==> config.mk <==
export PLATFORM = ihp-sg13g2
export DESIGN_NAME = echo_capture
export DESIGN_NICKNAME = d
export VERILOG_FILES = /design/src/rtl/echo_capture.sv
export SDC_FILE = /design/constraint.sdc
export NUM_CORES = 1
export LEC_CHECK = 0
export BUFFER_PORTS_ARGS = -buffer_cell sg13g2_buf_4
export CORE_ASPECT_RATIO = 0.5
export CORE_MARGIN = 20
export CORE_UTILIZATION = 48
export CTS_CLUSTER_DIAMETER = 60
export CTS_CLUSTER_SIZE = 7
export DETAILED_ROUTE_END_ITERATION = 7
export PLACE_DENSITY = 0.68
export SYNTH_ARGS = -nofsm -noshare
export SYNTH_HDL_FRONTEND = slang
export SYNTH_SLANG_ARGS = --single-unit
==> constraint.sdc <==
create_clock -name clk_1m -period 3.2 [get_ports clk_1m]
set_clock_uncertainty 0.15 [all_clocks]
set_input_delay 0 -clock clk_1m [delete_from_list [all_inputs] [get_ports clk_1m]]
set_output_delay 0 -clock clk_1m [all_outputs]
set_load 0.05 [all_outputs]
==> src/rtl/echo_capture.sv <==
// Purpose : ultrasonic echo pulse-width capture; converts echo high time (us) to distance (cm).
// Latency : valid is visible after the 3rd clk_1m rising edge following the echo falling edge.
// Backpr. : none; results are single-cycle valid/timeout pulses, outputs hold until next valid.
//
// Ports:
//   clk_1m   : 1 MHz clock, one cycle per microsecond
//   rst      : asynchronous active-low reset
//   trig     : trigger level (clk_1m domain); rising edge starts a measurement
//   echo     : sensor echo pin (asynchronous, synchronised internally)
//   dist_cm  : last valid distance in cm (saturates at 1023)
//   width_us : last valid echo high width in cycles
//   valid    : one-cycle pulse when dist_cm/width_us update
//   timeout  : one-cycle pulse when a measurement is aborted
//   busy     : high while a measurement is in progress
module echo_capture #(
  parameter int WAIT_TIMEOUT = 30000,
  parameter int MAX_WIDTH    = 38000,
  parameter int US_PER_CM    = 58
) (
  input  logic        clk_1m,
  input  logic        rst,
  input  logic        trig,
  input  logic        echo,
  output logic [9:0]  dist_cm,
  output logic [15:0] width_us,
  output logic        valid,
  output logic        timeout,
  output logic        busy
);

  localparam int WW = $clog2(WAIT_TIMEOUT + 1);
  localparam int SW = $clog2(US_PER_CM + 1);
  localparam logic [WW-1:0] WAIT_LAST = WW'(WAIT_TIMEOUT - 1);
  localparam logic [SW-1:0] SUB_LAST  = SW'(US_PER_CM - 1);
  localparam logic [15:0]   MAX_W     = 16'(MAX_WIDTH);

  typedef enum logic [1:0] {IDLE, ARM, MEASURE, DRAIN} state_t;

  state_t        state, state_nxt;
  logic          echo_m, echo_s, echo_d, trig_d;
  logic          echo_rise, trig_rise;
  logic [WW-1:0] wait_cnt, wait_nxt;
  logic [15:0]   width_cnt, width_nxt;
  logic [SW-1:0] sub_cnt, sub_nxt;
  logic [9:0]    cm_cnt, cm_nxt;
  logic [9:0]    dist_nxt;
  logic [15:0]   wid_nxt;
  logic          valid_nxt, timeout_nxt, busy_nxt;

  // Two-flop synchroniser on echo, plus one delay stage for edge detection.
  // trig is already in this clock domain, so it only gets the delay stage.
  always_ff @(posedge clk_1m or negedge rst) begin
    if (!rst) begin
      echo_m <= 1'b0;
      echo_s <= 1'b0;
      echo_d <= 1'b0;
      trig_d <= 1'b0;
    end else begin
      echo_m <= echo;
      echo_s <= echo_m;
      echo_d <= echo_s;
      trig_d <= trig;
    end
  end

  // Edge-based: an echo that is already high when ARM is entered is not a rise.
  assign echo_rise = echo_s & ~echo_d;
  assign trig_rise = trig & ~trig_d;

  always_ff @(posedge clk_1m or negedge rst) begin
    if (!rst) begin
      state     <= IDLE;
      wait_cnt  <= '0;
      width_cnt <= '0;
      sub_cnt   <= '0;
      cm_cnt    <= '0;
      dist_cm   <= '0;
      width_us  <= '0;
      valid     <= 1'b0;
      timeout   <= 1'b0;
      busy      <= 1'b0;
    end else begin
      state     <= state_nxt;
      wait_cnt  <= wait_nxt;
      width_cnt <= width_nxt;
      sub_cnt   <= sub_nxt;
      cm_cnt    <= cm_nxt;
      dist_cm   <= dist_nxt;
      width_us  <= wid_nxt;
      valid     <= valid_nxt;
      timeout   <= timeout_nxt;
      busy      <= busy_nxt;
    end
  end

  always_comb begin
    state_nxt   = state;
    wait_nxt    = wait_cnt;
    width_nxt   = width_cnt;
    sub_nxt     = sub_cnt;
    cm_nxt      = cm_cnt;
    dist_nxt    = dist_cm;
    wid_nxt     = width_us;
    valid_nxt   = 1'b0;
    timeout_nxt = 1'b0;

    case (state)
      IDLE: begin
        if (trig_rise) begin
          state_nxt = ARM;
          wait_nxt  = '0;
        end
      end

      ARM: begin
        if (echo_rise) begin
          // The rising cycle itself is the first high cycle of the pulse.
          state_nxt = MEASURE;
          width_nxt = 16'd1;
          sub_nxt   = SW'(1);
          cm_nxt    = '0;
        end else if (wait_cnt == WAIT_LAST) begin
          state_nxt   = IDLE;
          timeout_nxt = 1'b1;
        end else if (wait_cnt != '1) begin
          wait_nxt = wait_cnt + 1'b1;
        end
      end

      MEASURE: begin
        if (!echo_s) begin
          state_nxt = IDLE;
          dist_nxt  = cm_cnt;
          wid_nxt   = width_cnt;
          valid_nxt = 1'b1;
        end else if (width_cnt >= MAX_W) begin
          // Echo is still high past the longest legal pulse: abort, then
          // wait for it to drop so the tail is not seen as a new pulse.
          state_nxt   = DRAIN;
          timeout_nxt = 1'b1;
        end else begin
          if (width_cnt != 16'hFFFF) width_nxt = width_cnt + 1'b1;
          // Running quotient: cm_cnt tracks floor(width / US_PER_CM).
          if (sub_cnt == SUB_LAST) begin
            sub_nxt = '0;
            if (cm_cnt != 10'h3FF) cm_nxt = cm_cnt + 1'b1;
          end else begin
            sub_nxt = sub_cnt + 1'b1;
          end
        end
      end

      DRAIN: begin
        if (!echo_s) state_nxt = IDLE;
      end

      default: state_nxt = IDLE;
    endcase

    busy_nxt = (state_nxt != IDLE);
  end

endmodule

# Word level (Yosys, flattened, before mapping)

Cells that the tools add are included.

Add/subtract/negate cells: 4
Multipliers: 0
Div/mod/pow operators: 0
Order comparisons: 1
Eq/ne operators: 18
Shift-type cells: 0
Mux-type cells: 35
Bitwise operators: 5
Reduce and logical (&&, ||, !) cells: 9

Operators with widths:

| operator              | count |
|---|---|
| $mux 16               | 4 |
| $mux 15               | 4 |
| $mux 10               | 5 |
| $pmux 16 s2           | 1 |
| $pmux 15 s2           | 1 |
| $mux 6                | 4 |
| $ne 2x2->1 const B    | 10 |
| $pmux 10 s2           | 1 |
| $add 16x1->16 const B | 1 |
| $ge 16x16->1 const B  | 1 |
| $ne 16x16->1 const B  | 1 |
| $add 15x1->15 const B | 1 |
| $eq 15x15->1 const B  | 1 |
| $ne 15x15->1 const B  | 1 |
| $mux 2                | 6 |
| $pmux 6 s2            | 1 |
| $add 10x1->10 const B | 1 |
| $ne 10x10->1 const B  | 1 |
| $reduce_and 5->1      | 2 |
| $pmux 2 s4            | 1 |
| $add 6x1->6 const B   | 1 |
| $eq 6x6->1 const B    | 1 |
| $mux 1                | 6 |
| $reduce_and 6->1      | 1 |
| 9 further kinds       | 15 |

Register bits: 82
Bits in latches: 0
Bits in writable memories: 0
ROM bits: 0
Word-level logic and storage cells: 86
Memories: 0

# Logic depth before layout (Yosys ltp)

Gate-level depths: netlist (run 1).

Depth in word-level cells: 6
Gate-level depth with buffers: 9
Gate-level depth less buffers: 6

# Worst setup path after synthesis (run 1)

No wires, ideal clock.

Path kind: reg-to-reg
Start point: reg state[1]
End point: reg cm_cnt[6]
Arrival: 1.131 ns
Path slack: 1.796 ns
Stages on the path, launching flop included: 10
Path buffers: 3
Clock period less this slack: 1.404 ns
Cells stage by stage: dfrbpq_1 > nor2b_1 > buf_4 > and4_1 > a221oi_1 > buf_2 > buf_8 > nand3_1 > a22oi_1 > o21ai_1

Cells in the longest elaborated chain, start to end: 3
Elaborated cells on any way between the ends: 10
Classes of those cells: eq/ne: 7; mux: 1; reduce/logical: 2

Ends and longest elaborated chain:

| element                                                   | RTL line | text |
|---|---|---|
| start: declaration                                        | 39       | `state_t state, state_nxt;` |
| start signal: assignment                                  | 83       | `state <= state_nxt;` |
| $eq 2x2->1 or $eq 2x1->1 (tied branches)                  | 107      | `case (state)` |
| $ne 2x2->1 (no line) or $reduce_bool 2->1 (tied branches) | n/a      |  |
| $reduce_and 6->1 (no line)                                | n/a      |  |
| end signal: assignment                                    | 87       | `cm_cnt <= cm_nxt;` |
| end: declaration                                          | 45       | `logic [9:0] cm_cnt, cm_nxt;` |

Several ways; a longest one is shown, not always the timed one.
A chain may end at the register's enable or synchronous reset.

# Worst setup path in the final report (run 1)

Start point: reg state[0]
End point: reg width_cnt[6]

Cells in the longest elaborated chain, start to end: 3
Elaborated cells on any way between the ends: 9
Classes of those cells: eq/ne: 6; mux: 1; reduce/logical: 2

Ends and longest elaborated chain:

| element                                                   | RTL line | text |
|---|---|---|
| $eq 2x2->1 or $eq 2x1->1 (tied branches)                  | 107      |  |
| $ne 2x2->1 (no line) or $reduce_bool 2->1 (tied branches) | n/a      |  |
| $reduce_and 5->1 (no line)                                | n/a      |  |
| end signal: assignment                                    | 85       | `width_cnt <= width_nxt;` |
| end: declaration                                          | 43       | `logic [15:0] width_cnt, width_nxt;` |

Several ways; a longest one is shown, not always the timed one.

==> out/metrics.yaml, run 1 <==
path_cells: "nand2b_1 > nor2_1 > a221oi_1 > buf_1 > buf_1 > buf_1 > nand4_1 > xor2_1 > nor2_1"
rsz0062_at_grt: "false"
htreeDepth: 4
crit_path_end_kind: "flop"
status: "finished with violations"
drtPass1Iterations: 4
ant_nets: 0
synth_area_um2: 7130
cp-start-kind: "flop"
grt_pass1_wl_um: 19500
cp.required_ns: 3.22
final_cell_mix: "82 x dfrbpq_1, 32 x buf_4, 30 x inv_1, 30 x nor2_1"
fin_nets: 452
grt_max_degree: 17
final_common_cell: "dfrbpq_1"
cts_buffers: 17
violations: "max-fanout violations"
p_leak_nw: 422
ios: 33
cpPeakStageDelay_ns: 0.40
netlist_instances: 380
area_growth_pct: 19.6
path_max_fanout: 8
peakVddDrop_mv: 7.41
postCtsResizedCells: 0
first_global_vias: 3042
final-setup-viol-count: 0
synth_nets: 384
yosysWarnings: 1
vias: 2964
via_per_inst: 6.44
ys.flop_type: "dfrbpq_1"
remaining_drc_errors: 0
drt-initial-drc-count: 140
worstMarginPinSlew_ns: 0.460
finish.utilization_pct: 59.7
num_tap_cells: 0
crit_top_cell: "buf_1"
post-route-min-period_ns: 2.03
crit_arrival_ns: 2.05
critPathKind: "reg -> reg"
die_w_um: 212
wire_per_inst_um: 26.0
holdCritPathClass: "in -> reg"
grt_usage_pct: 6.24
clk_pin_slew_ns: 0.03
ctsLongestPathBuffers: 2
drv_slew: 0
clock-sinks: 82
root_buffer: "buf_8"
rows: 22
insertion_delay_ns: 0.29
grt-ovfl-total: 0
maxCapViolCount: 0
tns_ns: 0
gp_congestion: 0.476
power-per-cell-area_nw_per_um2: 359
post-dp-hpwl_um: 8780
synth_cell_types: 34
initial_core_util_pct: 49.9
die_h_um: 126
drv_fanout: 1
wirelength_um: 11900
slew_headroom_pct: 81.7
ys_ff_latch: 82
antenna_found_initial: 0
drive_gt1_share_pct: 12.2
port_buffers: 32
cts_tree: "done"
yosysSeqAreaShare_pct: 56.3
postSynthAreaPerCell_um2: 18.8
coreArea_um2: 14300
fmax_ghz: 0.492
post-route-period-util_pct: 63.5
diodes: 0
hold_violations: 0
die_area_um2: 26800
cp_slowest_cell: "a221oi_1"
-- final timing paths --
| path | start | endpoint | slack (ns) | cells after the start |
|---|---|---|---|---|
| max in group asynchronous | rst | width_us[5] | 1.84 | 6 |
| setup / recovery | state[0] | width_cnt[6] | 1.17 | 9 |
| hold / removal | echo | echo_m | 0.03 | 2 |
| min in group asynchronous | rst | timeout | 0.13 | 2 |
| hold reg to reg | echo_m | echo_s | 0.05 | 0 |
| setup reg to reg | state[0] | width_cnt[6] | 1.17 | 9 |
-- cells in the mapped netlist, types with 3 or more instances --
cell,number,area (um2)
nor3_1,6,54.4
o21ai_1,28,254
nand3b_1,4,50.8
nand2_1,28,203
nand2b_1,8,72.6
and2_1,13,118
a21oi_1,7,63.5
a22oi_1,8,86.8
inv_1,16,87.1
and4_1,6,87.1
buf_2,3,27.2
mux2_1,29,526
xor2_1,15,218
xnor2_1,3,43.5
nand4_1,19,207
buf_1,9,65.3
nor2b_1,6,54.4
or2_1,8,72.6
nor2_1,30,218
and3_1,5,63.5
nand3_1,27,245
dfrbpq_1,82,4020
or4_1,3,43.5
-- layout make-up --
cell class	instances	area [um2]
inverter	16	87.1
multi-input combinational	267	2870
clock inverter	14	76.2
timing repair buffer	64	724
fill	710	5760
sequential	82	4020
clock buffer	17	749
-- per-stage QoR --
stage	cell area (um2)	worst slack [ns]	hold slack, ns	power [W]	std cells
after floorplan	7130	1.80	-0.118	0.00185	380
after global placement	7650	1.28	-0.0578	0.00195	426
after detailed placement	7650	1.19	-0.0559	0.00197	426
after CTS	8530	1.18	0.0187	0.00308	460
after global routing	8530	0.981	0.0189	0.00315	460
final	8530	1.17	0.0278	0.00306	460
-- worst max-delay path, delay by kind of cell, from the launching register on --
kind,cells,cell delay [ns]
buf+inv,3,0.54
simple gates,4,0.45
compound gates,1,0.40
flops,1,0.25
xor+xnor,1,0.13
-- power breakdown --
| group | switching (W) | internal [W] |
|---|---|---|
| clock network | 0.000339 | 0.000760 |
| logic | 0.000223 | 0.000146 |
| registers | 0.0000641 | 0.00153 |
-- timing repair --
item,CTS,global route
hold buffers,3,0
endpoints found under the hold margin,20,0
setup buffers,0,0
-- routing by layer --
| metal | share of wire [%] | GRT usage [%] | vias to the layer above | wire [um] |
|---|---|---|---|---|
| Metal4 | 1.4 | 0 | 0 | 164 |
| Metal2 | 56 | 16.2 | 1378 | 6680 |
| Metal5 | 0 | 0 | - | 0 |
| Metal3 | 43 | 9.61 | 43 | 5100 |
| Metal1 | - | - | 1543 | - |
-- cell families (layout without fill, tap and decap cells) --
kind of cell,after synthesis,in the layout,synth area share (%)
AO/OA/AOI/OAI,48,48,6.64
XOR/XNOR,18,18,3.66
AND/OR/NAND/NOR,172,172,22.6
buffers and inverters,31,111,3.38
multiplexers,29,29,7.38
flip-flops,82,82,56.3
-- sequential cells by signal, summed over array words and instances, names as in the netlist --
signal,cells
echo_d,1
wait_cnt,15
trig_d,1
echo_s,1
cm_cnt,10
state,2
valid,1
sub_cnt,6
width_cnt,16
busy,1
echo_m,1
width_us,16
dist_cm,10
timeout,1
Power figures use the tool's default switching activity.
==> run 2, diff against run 1 <==
Clock period 3.2 ns to 2 ns, I/O delays scaled along.
==> run 2 against run 1 <==
  * The flow still finishes with violations (max-fanout violations)
  * Non-clock buffer count is 2 higher
  * Wire length shrank 3.2%
  * Register-to-register slack got worse by 0.89 ns
  * Largest cell class unchanged
  * Largest power group unchanged
  * Highest routed layer unchanged
==> out/metrics.yaml, run 2 (same netlist as run 1, synthesis figures left out) <==
crit-reg2reg-launch: "state[0]"  # unchanged
via_per_inst: 6.42  # was 6.44
critPathKind: "reg -> reg"  # unchanged
diodes: 0  # unchanged
grt_usage_pct: 6.00  # was 6.24%
rsz0062_at_grt: "false"  # unchanged
crit_arrival_ns: 1.73  # was 2.05 ns
htreeDepth: 4  # unchanged
coreArea_um2: 14300  # unchanged
worst_slack_ns: 0.282  # was 1.17 ns
drv_slew: 0  # unchanged
wl_metal3_um: 5170  # was 5100 um
antenna_found_initial: 0  # unchanged
die_w_um: 212  # unchanged
crit_start: "state[0]"  # unchanged
clock-sinks: 82  # unchanged
post-dp-hpwl_um: 8640  # was 8780 um
initial_core_util_pct: 49.9  # unchanged
area_growth_pct: 19.9  # was 19.6%
place_ws_ns: 0.288  # was 1.19 ns
reg2regPathDepth: 8  # was 9
power_w: 0.00488  # was 0.00306 W
peakVddDrop_mv: 24.3  # was 7.41 mV
vias: 2964  # unchanged
postCtsResizedCells: 0  # unchanged
rrSetupSlack_ns: 0.28  # was 1.17 ns
wl_metal4_um: 196  # was 164 um
largestRegisters: "width_cnt: 16 flops, width_us: 16 flops, wait_cnt: 15 flops"  # unchanged
wire_per_inst_um: 25.0  # was 26.0 um
grt_max_degree: 17  # unchanged
num_tap_cells: 0  # unchanged
die_h_um: 126  # unchanged
root_buffer: "buf_8"  # unchanged
final_cell_mix: "82 x dfrbpq_1, 32 x buf_4, 30 x inv_1, 30 x nor2_1, 29 x mux2_1"  # was 82 x dfrbpq_1, 32 x buf_4, 30 x inv_1, 30 x nor2_1
crit_path_end_kind: "flop"  # unchanged
post-route-min-period_ns: 1.72  # was 2.03 ns
port_buffers: 32  # unchanged
holdCritPathClass: "in -> reg"  # unchanged
metal2_length_um: 6190  # was 6680 um
grt-ovfl-total: 0  # unchanged
final-setup-viol-count: 0  # unchanged
worstMarginPinSlew_ns: 0.390  # was 0.460 ns
post-route-period-util_pct: 85.9  # was 63.5%
remaining_drc_errors: 0  # unchanged
drtPass1Iterations: 4  # unchanged
fin_nets: 454  # was 452
crit_path_end: "sub_cnt[0]"  # was width_cnt[6]
ctsLongestPathBuffers: 2  # unchanged
power-per-cell-area_nw_per_um2: 571  # was 359 nW/um2
insertion_delay_ns: 0.29  # about the same
clk_pin_slew_ns: 0.03  # about the same
cp.required_ns: 2.01  # was 3.22 ns
grt_pass1_wl_um: 18800  # was 19,500 um
timing.rr.end: "sub_cnt[0]"  # was width_cnt[6]
ios: 33  # unchanged
final_common_cell: "dfrbpq_1"  # unchanged
status: "finished with violations"  # unchanged
cts_buffers: 17  # unchanged
nFillCells: 722  # was 710
ant_nets: 0  # unchanged
postCtsSetupRepairBufs: 0  # unchanged
cp-start-kind: "flop"  # unchanged
die_area_um2: 26800  # unchanged
rows: 22  # unchanged
first_global_vias: 3061  # was 3,042
maxCapViolCount: 0  # unchanged
wirelength_um: 11600  # was 11,900 um
tns_ns: 0  # unchanged
drt-initial-drc-count: 192  # was 140
hp-start: "echo"  # unchanged
drive_gt1_share_pct: 13.4  # was 12.2%
fmax_ghz: 0.582  # was 0.492 GHz
p_leak_nw: 418  # was 422 nW
violations: "max-fanout violations"  # unchanged
hold_violations: 0  # unchanged
drv_fanout: 1  # unchanged
cts_tree: "done"  # unchanged
path_max_fanout: 8  # unchanged
gp_congestion: 0.474  # was 0.476
slew_headroom_pct: 84.5  # was 81.7%
-- run 2: cell count changes in the layout (fill, tap and decap cells not counted), sizes merged --
| cell | change |
|---|---|
| buf | +2 |
-- run 2: final cells by class --
cell class / instances / area [um2] / area share, %
repair buffers: 66 / 749 / 8.76
flip-flops and latches: 82 / 4020 / 47.0
inverters: 16 / 87.1 / 1.02
clock inverters: 14 / 76.2 / 0.891
clock buffers: 17 / 749 / 8.76
multi-input cells: 267 / 2870 / 33.6
-- run 2: power by group --
| part | switching (W) | internal [W] | total, W |
|---|---|---|---|
| clock network | 0.000536 | 0.00122 | 0.00175 |
| registers | 0.000101 | 0.00245 | 0.00255 |
| logic | 0.000349 | 0.000235 | 0.000584 |
-- run 2: what timing repair did --
item                                    CTS  global route
hold buffers                              3             0
hold endpoints to repair                 32             0
endpoints found under the setup margin    0             0
-- run 2: worst max-delay path, cell delays in order, from the launching register on --
cell and delay [ns]:
dfrbpq_1 0.24, nand2b_1 0.17, nor2_1 0.08, a221oi_1 0.23, buf_1 0.21, buf_1 0.16
nand2_1 0.15, xor2_1 0.13, nand2_1 0.06
-- run 2: worst min path at each step --
| stage | endpoint | slack (ns) | cells after the start |
|---|---|---|---|
| 3_3_place_gp | echo_m | -0.06 | 1 |
| 6_report | echo_m | 0.03 | 2 |
| 4_1_cts | trig_d | 0.02 | 2 |
| 3_5_place_dp | echo_m | -0.06 | 1 |
| 2_1_floorplan | echo_m | -0.12 | 0 |
| 5_1_grt | echo_m | 0.02 | 2 |
-- run 2: layer usage --
layer	up-vias	share of wire, %	track usage (%)
Metal5	-	0	0
Metal4	0	1.7	0
Metal3	52	45	9.82
Metal2	1362	54	14.8
Metal1	1550	-	-
-- run 2: stage by stage --
step	hold WS [ns]	util [%]	std cells	cell area, um2
floorplan	-0.118	-	380	7130
global placement	-0.0579	53.7	428	7680
detailed placement	-0.0568	53.7	428	7680
CTS	0.0204	59.9	462	8550
global route	0.0192	59.9	462	8550
finish	0.0341	59.9	462	8550
==> run 3, diff against run 2 <==
--- a/config.mk
+++ b/config.mk
@@ -14,3 +14,5 @@
 export DETAILED_ROUTE_END_ITERATION = 7
+export GPL_ROUTABILITY_DRIVEN = 0
 export PLACE_DENSITY = 0.68
+export RECOVER_POWER = 25
 export SYNTH_ARGS = -nofsm -noshare
--- a/constraint.sdc
+++ b/constraint.sdc
@@ -4,2 +4,2 @@
 set_output_delay 0 -clock clk_1m [all_outputs]
-set_load 0.05 [all_outputs]
+set_load 0.1 [all_outputs]
==> run 3 against run 2 <==
  * Worst hold slack gained 0.015 ns
  * Clock-buffer cell count is the same
  * The flow still finishes with violations (max-fanout violations)
  * Sequential power is essentially flat
  * Final area shrank 0.91%
  * Sequential share of layout area grew 0.43 points
  * Die area is the same
  * Wire length grew 0.46%
==> out/metrics.yaml, run 3 (same netlist as run 1, synthesis figures left out) <==
status: "finished with violations"  # unchanged
violations: "max-fanout violations"  # unchanged
insertion_delay_ns: 0.29  # about the same
coreArea_um2: 14300  # unchanged
metal2_length_um: 6260  # was 6190 um
nFillCells: 729  # was 722
ant_nets: 0  # unchanged
crit-reg2reg-launch: "wait_cnt[12]"  # was state[0]
wire_per_inst_um: 25.1  # was 25.0 um
finish.instance_area_um2: 8480  # was 8550 um2
worstMarginPinSlew_ns: 0.423  # was 0.390 ns
wl_metal3_um: 5210  # was 5170 um
cp.required_ns: 2.02  # was 2.01 ns
post-dp-hpwl_um: 8640  # unchanged
maxCapViolCount: 0  # unchanged
ctsLongestPathBuffers: 2  # unchanged
holdCritPathClass: "reg -> reg"  # was in -> reg
cts_tree: "done"  # unchanged
final_cell_mix: "82 x dfrbpq_1, 38 x buf_1, 30 x inv_1, 30 x nor2_1, 29 x mux2_1"  # was 82 x dfrbpq_1, 32 x buf_4, 30 x inv_1, 30 x nor2_1, 29 x mux2_1
diodes: 0  # unchanged
post-route-period-util_pct: 86.1  # was 85.9%
via_per_inst: 6.40  # was 6.42
port_buffers: 32  # unchanged
power-per-cell-area_nw_per_um2: 585  # was 571 nW/um2
critPathKind: "reg -> reg"  # unchanged
drv_fanout: 1  # unchanged
slew_headroom_pct: 83.1  # was 84.5%
postCtsResizedCells: 0  # unchanged
path_cells: "nand3_1 > nor4_1 > a21oi_2 > nand2_2 > buf_1 > or2_1 > o21ai_1"  # was nand2b_1 > nor2_1 > a221oi_1 > buf_1 > buf_1 > nand2_1 > xor2_1 > nand2_1
crit_arrival_ns: 1.74  # was 1.73 ns
cts_buffers: 17  # unchanged
die_h_um: 126  # unchanged
wl_metal4_um: 145  # was 196 um
hp-start: "echo_m"  # was echo
drt-initial-drc-count: 218  # was 192
cpPeakStageDelay_ns: 0.36  # was 0.24 ns
die_area_um2: 26800  # unchanged
root_buffer: "buf_8"  # unchanged
peakVddDrop_mv: 24.5  # was 24.3 mV
p_leak_nw: 420  # was 418 nW
grt_pass1_wl_um: 18800  # unchanged
crit_path_end_kind: "flop"  # unchanged
drv_slew: 0  # unchanged
htreeDepth: 4  # unchanged
first_global_vias: 3061  # unchanged
antenna_found_initial: 0  # unchanged
rows: 22  # unchanged
routed.top_layer: "Metal5"  # was Metal4
grt_usage_pct: 6.00  # unchanged
area_growth_pct: 18.8  # was 19.9%
final_common_cell: "dfrbpq_1"  # unchanged
clock-sinks: 82  # unchanged
hold_violations: 0  # unchanged
remaining_drc_errors: 0  # unchanged
grt_max_degree: 17  # unchanged
place_inst: 428  # unchanged
grt-ovfl-total: 0  # unchanged
wirelength_um: 11600  # about the same
vias: 2958  # was 2,964
cp-start-kind: "flop"  # unchanged
initial_core_util_pct: 49.9  # unchanged
clk_pin_slew_ns: 0.03  # about the same
drtPass1Iterations: 4  # unchanged
fmax_ghz: 0.581  # was 0.582 GHz
final-setup-viol-count: 0  # unchanged
num_tap_cells: 0  # unchanged
post-route-min-period_ns: 1.72  # about the same
largestRegisters: "width_cnt: 16 flops, width_us: 16 flops, wait_cnt: 15 flops"  # unchanged
ios: 33  # unchanged
place_area_um2: 7680  # unchanged
rsz0062_at_grt: "false"  # unchanged
cp_slowest_cell: "nor4_1"  # was dfrbpq_1
path_max_fanout: 8  # unchanged
crit_start: "wait_cnt[12]"  # was state[0]
fin_nets: 454  # unchanged
drive_gt1_share_pct: 10.2  # was 13.4%
die_w_um: 212  # unchanged
tns_ns: 0  # unchanged
finalNonFillerCells: 462  # unchanged
-- run 3: cell types whose count changed in the layout (fill, tap and decap cells not counted), sizes merged --
cell         change
dlygate4sd2      +2
buf              -2
-- run 3: cell type report --
type / count / area (um2) / share of cell area (%)
inverters: 16 / 87.1 / 1.03
multi-input cells: 267 / 2870 / 33.9
clock inverters: 14 / 76.2 / 0.899
repair buffers: 66 / 671 / 7.92
flip-flops and latches: 82 / 4020 / 47.4
clock buffers: 17 / 749 / 8.84
-- run 3: path summary, 6_finish.rpt --
check	to	slack, ns	depth (start not counted)
max	wait_cnt[10]	0.28	7
min	echo_s	0.05	0
max reg2reg	wait_cnt[10]	0.28	7
min reg2reg	echo_s	0.05	0
max in group asynchronous	width_cnt[8]	0.67	5
min in group asynchronous	dist_cm[2]	0.28	2
-- run 3: per-stage QoR --
step | hold WS (ns) | power (W) | setup slack [ns] | util (%)
finish | 0.0491 | 0.00495 | 0.277 | 59.3
detailed placement | -0.0568 | 0.00324 | 0.288 | 53.7
floorplan | -0.118 | 0.00305 | 0.596 | -
global placement | -0.0579 | 0.00322 | 0.356 | 53.7
CTS | 0.0204 | 0.00501 | 0.270 | 59.9
global route | 0.0581 | 0.00513 | 0.119 | 59.3
-- run 3: layer usage --
layer   vias to the layer above  global-route usage, %
Metal2                     1362                   14.8
Metal4                        2                      0
Metal3                       43                   9.82
Metal5                        -                      0
Metal1                     1551                      -
-- run 3: power breakdown --
group,switching [W],internal [W]
Clock,0.000534,0.00122
Sequential,0.000100,0.00245
Combinational,0.000439,0.000221
Total,0.00107,0.00388
-- run 3: worst max-delay path, delay by kind of cell (launching register included) --
kind	cells	cell delay (ns)
AO/OA/AOI/OAI	2	0.29
buffers and inverters	1	0.20
flip-flops	1	0.22
AND/OR/NAND/NOR	4	0.75
-- run 3: timing repair --
action,CTS,global route
hold endpoints to repair,32,0
endpoints found under the setup margin,0,0
hold buffers,3,0
setup buffers,0,0
